## src/rtl/mips_seq_alu.sv

```systemverilog
// Registered MIPS ALU with iterative unsigned multiply and divide.
//
// The single-cycle ops use the classic ALUctl encodings and finish one edge after the start is
// accepted. MULU and DIVU run WIDTH iterations with busy high, then write {HI,LO} and ALUOut.
//
// Ports:
//   clock, reset        rising-edge clock, asynchronous active-high reset
//   start               request, sampled only while busy is low
//   ALUctl, A, B        operation and operands, latched when a start is accepted
//   ALUOut, Zero        registered result and (ALUOut == 0)
//   HI, LO              mul upper/lower product half, div remainder/quotient
//   busy, done          multi-cycle op in progress / one-cycle result-valid pulse
//   div0                most recent accepted DIVU had B == 0
module mips_seq_alu #(
  parameter int unsigned WIDTH = 32
) (
  input  logic             clock,
  input  logic             reset,
  input  logic             start,
  input  logic [3:0]       ALUctl,
  input  logic [WIDTH-1:0] A,
  input  logic [WIDTH-1:0] B,
  output logic [WIDTH-1:0] ALUOut,
  output logic             Zero,
  output logic [WIDTH-1:0] HI,
  output logic [WIDTH-1:0] LO,
  output logic             busy,
  output logic             done,
  output logic             div0
);

  localparam int unsigned CNT_W = $clog2(WIDTH) + 1;

  typedef enum logic [1:0] {StIdle, StCalc, StDone} state_e;

  state_e             state_q, state_d;
  logic               is_div_q;
  logic [WIDTH-1:0]   opnd_q;    // multiplicand (MULU) or divisor (DIVU)
  logic [WIDTH-1:0]   hi_acc_q;  // partial product high half / partial remainder
  logic [WIDTH-1:0]   lo_acc_q;  // multiplier being shifted out / quotient being shifted in
  logic [CNT_W-1:0]   cnt_q;

  logic               accept, is_mul_op, is_div_op, is_long_op, last_step;
  logic [WIDTH-1:0]   alu_res;
  logic [WIDTH:0]     mul_sum;
  logic [WIDTH:0]     div_shift;
  logic               div_ge;
  logic [WIDTH-1:0]   div_diff;
  logic [WIDTH-1:0]   step_hi, step_lo;

  assign accept     = start && (state_q != StCalc);
  assign is_mul_op  = (ALUctl == 4'b1000);
  assign is_div_op  = (ALUctl == 4'b1001);
  assign is_long_op = is_mul_op || is_div_op;
  assign last_step  = (cnt_q == CNT_W'(1));
  assign busy       = (state_q == StCalc);
  assign done       = (state_q == StDone);

  always_comb begin
    alu_res = '0;
    case (ALUctl)
      4'b0000: alu_res = A & B;
      4'b0001: alu_res = A | B;
      4'b0010: alu_res = A + B;
      4'b0110: alu_res = A - B;
      4'b0111: alu_res = ($signed(A) < $signed(B)) ? WIDTH'(1) : '0;
      4'b1100: alu_res = ~(A | B);
      default: alu_res = '0;
    endcase
  end

  // Shift-add multiply: add the multiplicand when the multiplier LSB is set, then shift the
  // whole {carry, hi, lo} right by one.
  assign mul_sum = {1'b0, hi_acc_q} + (lo_acc_q[0] ? {1'b0, opnd_q} : '0);

  // Restoring divide: shift the next dividend bit into the remainder and subtract if it fits.
  // With a zero divisor every step "fits", which leaves quotient = all ones and remainder = A.
  assign div_shift = {hi_acc_q, lo_acc_q[WIDTH-1]};
  assign div_ge    = (div_shift >= {1'b0, opnd_q});
  assign div_diff  = div_shift[WIDTH-1:0] - opnd_q;

  always_comb begin
    step_hi = '0;
    step_lo = '0;
    if (is_div_q) begin
      step_hi = div_ge ? div_diff : div_shift[WIDTH-1:0];
      step_lo = {lo_acc_q[WIDTH-2:0], div_ge};
    end else begin
      step_hi = mul_sum[WIDTH:1];
      step_lo = {mul_sum[0], lo_acc_q[WIDTH-1:1]};
    end
  end

  always_comb begin
    state_d = state_q;
    unique case (state_q)
      StIdle, StDone: begin
        if (start) state_d = is_long_op ? StCalc : StDone;
        else       state_d = StIdle;
      end
      StCalc:  if (last_step) state_d = StDone;
      default: state_d = StIdle;
    endcase
  end

  always_ff @(posedge clock or posedge reset) begin
    if (reset) begin
      state_q  <= StIdle;
      is_div_q <= 1'b0;
      opnd_q   <= '0;
      hi_acc_q <= '0;
      lo_acc_q <= '0;
      cnt_q    <= '0;
      ALUOut   <= '0;
      Zero     <= 1'b1;
      HI       <= '0;
      LO       <= '0;
      div0     <= 1'b0;
    end else begin
      state_q <= state_d;
      if (accept) begin
        if (is_long_op) begin
          is_div_q <= is_div_op;
          opnd_q   <= is_div_op ? B : A;
          lo_acc_q <= is_div_op ? A : B;
          hi_acc_q <= '0;
          cnt_q    <= CNT_W'(WIDTH);
          if (is_div_op) div0 <= (B == '0);
        end else begin
          ALUOut <= alu_res;
          Zero   <= (alu_res == '0);
        end
      end else if (state_q == StCalc) begin
        hi_acc_q <= step_hi;
        lo_acc_q <= step_lo;
        cnt_q    <= cnt_q - CNT_W'(1);
        if (last_step) begin
          HI     <= step_hi;
          LO     <= step_lo;
          ALUOut <= step_lo;
          Zero   <= (step_lo == '0);
        end
      end
    end
  end

endmodule

```

## config.mk

```make
export PLATFORM = ihp-sg13g2
export DESIGN_NAME = mips_seq_alu
export DESIGN_NICKNAME = d
export VERILOG_FILES = /design/src/rtl/mips_seq_alu.sv
export SDC_FILE = /design/constraint.sdc
export NUM_CORES = 1
export LEC_CHECK = 0
export BUFFER_PORTS_ARGS = -buffer_cell sg13g2_buf_2
export CORE_ASPECT_RATIO = 1.25
export CORE_UTILIZATION = 60
export CTS_CLUSTER_DIAMETER = 100
export DETAILED_ROUTE_END_ITERATION = 10
export PLACE_DENSITY = 0.77
export RECOVER_POWER = 100
export SETUP_SLACK_MARGIN = 0.4
export SLEW_MARGIN = 20
export SYNTH_ARGS = -nofsm -noshare
export SYNTH_HDL_FRONTEND = slang
export SYNTH_SLANG_ARGS = --single-unit
```

## constraint.sdc

```tcl
create_clock -name clock -period 4.8 [get_ports clock]
set_input_delay 0.48 -clock clock [delete_from_list [all_inputs] [get_ports clock]]
set_output_delay 0.48 -clock clock [all_outputs]
set_load 0.01 [all_outputs]
```

==> run_results.csv, run 1 <==
group,metric,value,unit
status,outcome,"finished, final reports clean",
detailed_routing,firstDrtPassIters,5,
power,clockPowerShare,0.343,
timing,setup_viol,0,
timing,fin_crit,3.75,ns
logic_synthesis,synth_area_leader_cell,"dfrbpq_1",
timing,rsz0062_at_grt,"false",
clock_network,insertion_delay,0.31,ns
worst_setup_path,worst_ep_arrival_time,3.91,ns
power,p_int,0.00334,W
place,dpl.hpwl,74500,um
power,p_comb_frac,0.107,
floorplan,start_util,0.606,
timing,slew_headroom,0.692,
clock_network,path_clk_slew,0.03,ns
logic_synthesis,synth_cells,2757,
clock_network,cts_setup_buffers,0,
power,p_sw,0.000788,W
detailed_routing,viasPerCell,7.23,
detailed_routing,wl,89900,um
power,power.density,113,nW/um2
worst_hold_path,whs_path_depth,2,
logic_synthesis,yosysSeqAreaShare,0.284,
run,cap_viol_max_count,0,
worst_setup_path,critPathMaxFanout,8,
timing,hold_violations,0,
worst_setup_path,required,4.96,ns
worst_setup_path,r2r_start,"hi_acc_q[1]",
grt,grt_use_total,0.149,
timing,clock_skew,0.0136,ns
power,finalPower,0.00413,W
timing,maxSlewViolCount,0,
floorplan,fp.dieArea,76600,um2
timing,min_period_over_period,0.781,
floorplan,dieHeight,305,um
final_layout,area_delta_synth_final,4.30,%
floorplan,rows,71,
worst_hold_path,min_to,"HI[7]",
logic_synthesis,synthFlopType,"dfrbpq_1",
floorplan,core,57800,um2
worst_setup_path,ff2ff_setup_slack,1.05,ns
worst_setup_path,cp-end-kind,"flop",
detailed_routing,first_iter_violations,2266,
place,gp_congestion,0.598,
power,vdd_drop_max,0.00216,V
timing,max_clock_freq,267,MHz
logic_synthesis,synth-seq-cells,203,
grt,grt_overflow,0,
logic_synthesis,yosysWarnings,1,
detailed_routing,drc,0,
worst_setup_path,cp_common_cell,"o21ai_1",
power,swShare,0.191,
worst_setup_path,worstReg2RegEnd,"ALUOut[0]",
final_layout,drive_above_1_share,0.0466,
clock_network,cts_made_buffers,31,
worst_setup_path,crit_buf_inv,2,
detailed_routing,wire_per_inst,30.8,um
clock_network,ctsResizeCount,0,
timing,tns,0,ns
grt,grt_pass1_vias,19000,
worst_setup_path,critPathKind,"reg2reg",
logic_synthesis,synth_nets,2828,
worst_setup_path,startpoint_type,"flop",
clock_network,holdBufCountCts,0,
worst_setup_path,cpPeakStageDelay,0.34,ns
power,power.leakage,1490,nW
final_layout,nets,2987,
worst_setup_path,rr_worst_depth,17,
clock_network,clock_path_buffers,3,
timing,tightest_slew,0.772,ns
logic_synthesis,synth.area.top_cells,"dfrbpq_1 28%, o21ai_1 9.4%, nand2_1 7.5%",
timing,drv_fanout,0,
detailed_routing,via_count,21100,
clock_network,cts_tree,"built",
place,port_buffers,170,
logic_synthesis,synth_top_area_frac,0.284,
final_layout,diodes,0,
clock_network,root_buffer,"buf_8",
clock_network,cts_num_sinks,203,
final_layout,finish.instance_area,36500,um2
clock_network,htree_levels,2,
logic_synthesis,syn_area_per_cell,12.7,um2
floorplan,fp.dieW,251,um
worst_setup_path,slowest_stage,"nor4_1",
worst_hold_path,hold_path_class,"reg2reg",
grt,antenna_found_initial,0,
floorplan,n_tap_cell,0,
floorplan,io_pins,171,
detailed_routing,ant_nets,0,
worst_setup_path,cp_cell_sequence,"nor2b_1 > nor2_1 > nor3_1 > o21ai_1 > a21o_1 > a21oi_1 > nand3b_1 > a22oi_1 > nor4_1 > nor4_1 > nor3_1 > buf_1 > buf_1 > a21oi_1 > nand2_1 > o21ai_1 > o21ai_1",
power,seqPwrFrac,0.550,
worst_setup_path,cp-startpoint,"hi_acc_q[1]",
worst_hold_path,min-delay-start,"HI[7]",
place,place_area,35400,um2
grt,grt_start_max_net_pins,9,
logic_synthesis,synth_area,35000,um2
grt,grt_pass1_wl,135000,um
logic_synthesis,synth_cell_types,44,
worst_setup_path,critical-path-top-delay-family,"simple AND/OR/NAND/NOR gates",
-- power groups by stage --
stage	clock network, W	registers, W	logic, W
4_1_cts	0.00142	0.00227	0.000428
3_5_place_dp	0	0.00229	0.000427
6_report	0.00142	0.00227	0.000440
3_3_place_gp	0	0.00229	0.000415
5_1_grt	0.00148	0.00227	0.000471
2_1_floorplan	0	0.00231	0.000310
-- logic make-up (layout without fill, tap and decap cells) --
logic type / after synthesis / in the layout / synth area share
compound gates: 755 / 755 / 0.216
simple gates: 1085 / 1085 / 0.265
buf+inv: 448 / 609 / 0.112
xor+xnor: 150 / 150 / 0.0622
mux: 116 / 116 / 0.0607
flops: 203 / 203 / 0.284
-- cell type report --
| type | instances | area (um2) |
|---|---|---|
| Fill cell | 3211 | 21300 |
| Sequential cell | 203 | 9940 |
| Multi-Input combinational cell | 2106 | 21100 |
| Clock buffer | 33 | 1390 |
| Timing Repair Buffer | 446 | 3360 |
| Clock inverter | 2 | 16.3 |
| Inverter | 128 | 735 |
-- per-stage QoR --
step | hold slack, ns | std cells | worst slack [ns] | util
finish | 0.277 | 2918 | 1.05 | 0.632
global route | 0.288 | 2918 | 0.790 | 0.632
CTS | 0.282 | 2918 | 1.52 | 0.636
detailed placement | 0.275 | 2883 | 1.36 | 0.612
global placement | 0.273 | 2883 | 1.39 | 0.612
floorplan | 0.271 | 2757 | 0.672 | -
-- sequential cells by signal (all words and copies together) (netlist names) --
signal    flops
ALUOut       32
state_q       2
is_div_q      1
HI           32
cnt_q         6
opnd_q       32
div0          1
Zero          1
LO           32
hi_acc_q     32
lo_acc_q     32
-- placed cells by master, fill, tap and decap left out, types with 40 or more instances in the layout --
cell type and n:
buf_1 379, o21ai_1 363, nand2_1 362, nor2_1 230, dfrbpq_1 203, a21oi_1 200
inv_1 116, mux2_1 114, xnor2_1 113, nand3_1 110, nand2b_1 76, a22oi_1 73
nor3_1 68, buf_2 67, a221oi_1 65, a21o_1 49, and2_1 48, nor4_1 40
-- metal layers --
| metal | routed length (um) | GRT usage |
|---|---|---|
| Metal2 | 44000 | 0.391 |
| Metal3 | 33900 | 0.196 |
| Metal4 | 11900 | 0.0313 |
| Metal5 | 162 | 0 |
-- worst max path at each step --
stage | end | cells past startpoint
4_1_cts | hi_acc_q[3] | 17
6_report | ALUOut[0] | 17
2_1_floorplan | ALUOut[0] | 1
5_1_grt | ALUOut[0] | 17
3_3_place_gp | Zero | 18
3_5_place_dp | Zero | 18
-- synth_stat cells, drive strengths merged, types with 22 or more instances --
| library cell | instances |
|---|---|
| nand2b | 76 |
| nand3 | 110 |
| and2 | 48 |
| nor2b | 38 |
| mux2 | 115 |
| nor2 | 233 |
| nor3 | 69 |
| a221oi | 65 |
| a21oi | 203 |
| nand4 | 22 |
| a21o | 51 |
| xor2 | 37 |
| nand2 | 363 |
| xnor2 | 113 |
| inv | 128 |
| a22oi | 73 |
| o21ai | 363 |
| dfrbpq | 203 |
| nor4 | 47 |
| buf | 320 |
-- tightest hold or removal path, delay by kind of cell (launching register included) --
family,cells,cell delay [ns]
simple gates,1,0.03
flops,1,0.17
compound gates,1,0.04
Power figures use the tool's default switching activity.
==> inputs of run 2 (changes only) <==
--- a/config.mk
+++ b/config.mk
@@ -5,12 +5,13 @@
 export SDC_FILE = /design/constraint.sdc
 export NUM_CORES = 1
 export LEC_CHECK = 0
+export ABC_AREA = 1
 export BUFFER_PORTS_ARGS = -buffer_cell sg13g2_buf_2
 export CORE_ASPECT_RATIO = 1.25
-export CORE_UTILIZATION = 60
+export CORE_UTILIZATION = 56
 export CTS_CLUSTER_DIAMETER = 100
 export DETAILED_ROUTE_END_ITERATION = 10
-export PLACE_DENSITY = 0.77
+export PLACE_DENSITY = 0.76
 export RECOVER_POWER = 100
 export SETUP_SLACK_MARGIN = 0.4
 export SLEW_MARGIN = 20
==> constraint.sdc (replaced) <==
create_clock -name clock -period 3.4 [get_ports clock]
set_input_delay 0.34 -clock clock [delete_from_list [all_inputs] [get_ports clock]]
set_output_delay 0.34 -clock clock [all_outputs]
set_load 0.01 [all_outputs]
==> run 2 against run 1 <==
  * The flow now finishes with violations (negative setup slack)
  * Critical path depth up 23
  * Design area down 0.32%
  * Sequential share of layout area up 0.11 points
  * Via count down 2.3%
  * Critical path type unchanged
  * Critical endpoint is now HI[12]
==> run_results.csv, run 2 <==
group,metric,value,unit
status,outcome,"complete, but fails checks",
status,violations,"negative setup slack",
clock_network,path_clk_slew,0.03,ns
logic_synthesis,yosysWarnings,1,
detailed_routing,wl,85000,um
final_layout,fillers,2834,
timing,fin_crit,3.98,ns
worst_setup_path,worst_ep_arrival_time,4.17,ns
place,dpl.hpwl,60300,um
worst_setup_path,cp_common_cell,"buf_1",
clock_network,clock_path_buffers,3,
logic_synthesis,synth_top_area_frac,0.317,
worst_setup_path,required,3.59,ns
worst_setup_path,cp-end-kind,"flop",
clock_network,cts_tree,"built",
power,vdd_drop_max,0.0130,V
logic_synthesis,yosysSeqAreaShare,0.317,
floorplan,n_tap_cell,0,
place,pre_cts_ws,-0.168,ns
run,cap_viol_max_count,0,
timing,clock_skew,0.0140,ns
floorplan,dieHeight,300,um
grt,grt_overflow,0,
floorplan,rows,69,
floorplan,io_pins,171,
grt,antenna_found_initial,0,
logic_synthesis,yosys.cell_count.top_type,"nand2_1",
place,gp_congestion,0.514,
detailed_routing,wire_per_inst,26.9,um
detailed_routing,drt-metal2-wl,39300,um
worst_setup_path,critPathMaxFanout,7,
logic_synthesis,synth-seq-cells,203,
detailed_routing,viasPerCell,6.51,
timing,setup_viol,68,
grt,grt_pass1_wl,121000,um
clock_network,insertion_delay,0.32,ns
logic_synthesis,synth_area_leader_cell,"dfrbpq_1",
final_layout,post-route-util,0.661,
logic_synthesis,syn_area_per_cell,12.0,um2
timing,min_period_over_period,1.17,
detailed_routing,firstDrtPassIters,5,
logic_synthesis,synth_area,31300,um2
timing,maxSlewViolCount,0,
floorplan,fp.dieW,247,um
worst_hold_path,hold_path_class,"in2reg",
logic_synthesis,synth.area.top_cells,"dfrbpq_1 32%, nand2_1 11%, o21ai_1 9.3%",
floorplan,fp.dieArea,73900,um2
detailed_routing,route.metal3.wl,34400,um
timing,drv_fanout,0,
power,power.leakage,1400,nW
final_layout,layout.cells.non_filler,3164,
logic_synthesis,synth_common_cells,"475 x nand2_1, 320 x o21ai_1, 292 x nor2_1",
floorplan,core,55100,um2
place,port_buffers,170,
power,finalPower,0.0128,W
clock_network,htree_levels,2,
worst_setup_path,startpoint_type,"flop",
logic_synthesis,synth_nets,2690,
worst_setup_path,slowest_stage,"nor3_1",
clock_network,root_buffer,"buf_8",
detailed_routing,drc,0,
detailed_routing,ant_nets,0,
detailed_routing,first_iter_violations,2146,
worst_setup_path,critPathKind,"reg2reg",
clock_network,cts_num_sinks,203,
logic_synthesis,synthFlopType,"dfrbpq_1",
timing,finalWorstSetupSlack,-0.580,ns
power,power.density,352,nW/um2
grt,grt_use_total,0.137,
timing,hold_violations,0,
final_layout,layout_common_cells,"514 x buf_1, 426 x nand2_1, 320 x o21ai_1, 285 x nor2_1, 261 x inv_1",
clock_network,cts_made_buffers,31,
final_layout,nets,3233,
timing,tightest_slew,0.398,ns
detailed_routing,via_count,20600,
final_layout,area_delta_synth_final,16.2,%
logic_synthesis,synth_cells,2619,
detailed_routing,wl_metal4,11200,um
grt,grt_start_max_net_pins,9,
worst_setup_path,cpPeakStageDelay,0.35,ns
grt,grt_pass1_vias,18300,
timing,whs,0.231,ns
final_layout,drive_above_1_share,0.158,
final_layout,diodes,0,
timing,max_clock_freq,251,MHz
logic_synthesis,synth_cell_types,36,
final_layout,final_common_cell,"buf_1",
detailed_routing,top_layer_used,"Metal5",
timing,rsz0062_at_grt,"true",
place,dpl.cell_count,2831,
timing,slew_headroom,0.841,
floorplan,start_util,0.569,
run 2: cell types whose count changed in the layout (fill, tap and decap cells not counted), moves of 76 or more:
cell,previous run,this run
buf_1,379,514
buf_2,67,144
inv_1,116,261
mux2_1,114,2
nand2_2,1,158
xnor2_1,113,37
run 2: stage by stage:
step	TNS [ns]	cell area, um2
after floorplan	0	31400
after global placement	-0.130	32000
after detailed placement	-0.502	32000
after CTS	0	35100
after global routing	-29.35	36400
final	-17.20	36400
run 2: cell families after synthesis:
group | Yosys count | share of synthesized area
and+or+nand+nor | 1224 | 0.323
AOI/OAI and AO/OA | 656 | 0.197
buffers and inverters | 491 | 0.142
DFF | 203 | 0.317
xor gates and xnor gates | 43 | 0.0199
muxes | 2 | 0.00116
run 2: metal layers:
metal,track usage,vias to the layer above
Metal5,0,-
Metal2,0.348,9218
Metal4,0.0102,23
Metal1,-,9776
Metal3,0.206,1577
run 2: path summary, 6_finish.rpt:
check	from	end	slack, ns	cells past startpoint
max in group asynchronous	reset	hi_acc_q[17]	1.89	6
worst min register to register	LO[3]	LO[3]	0.28	2
worst max register to register	lo_acc_q[0]	HI[12]	-0.58	40
worst min-delay path	start	state_q[1]	0.23	3
min in group asynchronous	reset	LO[26]	0.37	2
worst max-delay path	lo_acc_q[0]	HI[12]	-0.58	40
run 2: cell type report:
class,instances,area [um2],area share
inverter,316,1900,0.0521
clock inverter,1,7.26,0.000199
timing repair buffer,685,5800,0.159
clock buffer,34,1410,0.0388
sequential,203,9950,0.273
multi-input combinational,1925,17400,0.476
run 2: power breakdown:
group	internal (W)	switching, W
sequential	0.00437	0.000441
clock	0.00132	0.000701
combinational	0.00251	0.00350
total	0.00820	0.00464
run 2: critical path: cells and delay by family (launching register included):
family / cells / cell delay (ns)
flip-flops: 1 / 0.21
buffers and inverters: 30 / 2.52
AND/OR/NAND/NOR: 9 / 0.95
AO/OA/AOI/OAI: 1 / 0.18
run 2: what timing repair did:
action	in CTS	in global routing
setup buffers	207	91
gates cloned	0	0
hold buffers	0	0
endpoints found under the hold margin	0	0
setup endpoints to repair	68	76
pin swaps	17	44
resized for setup	29	213
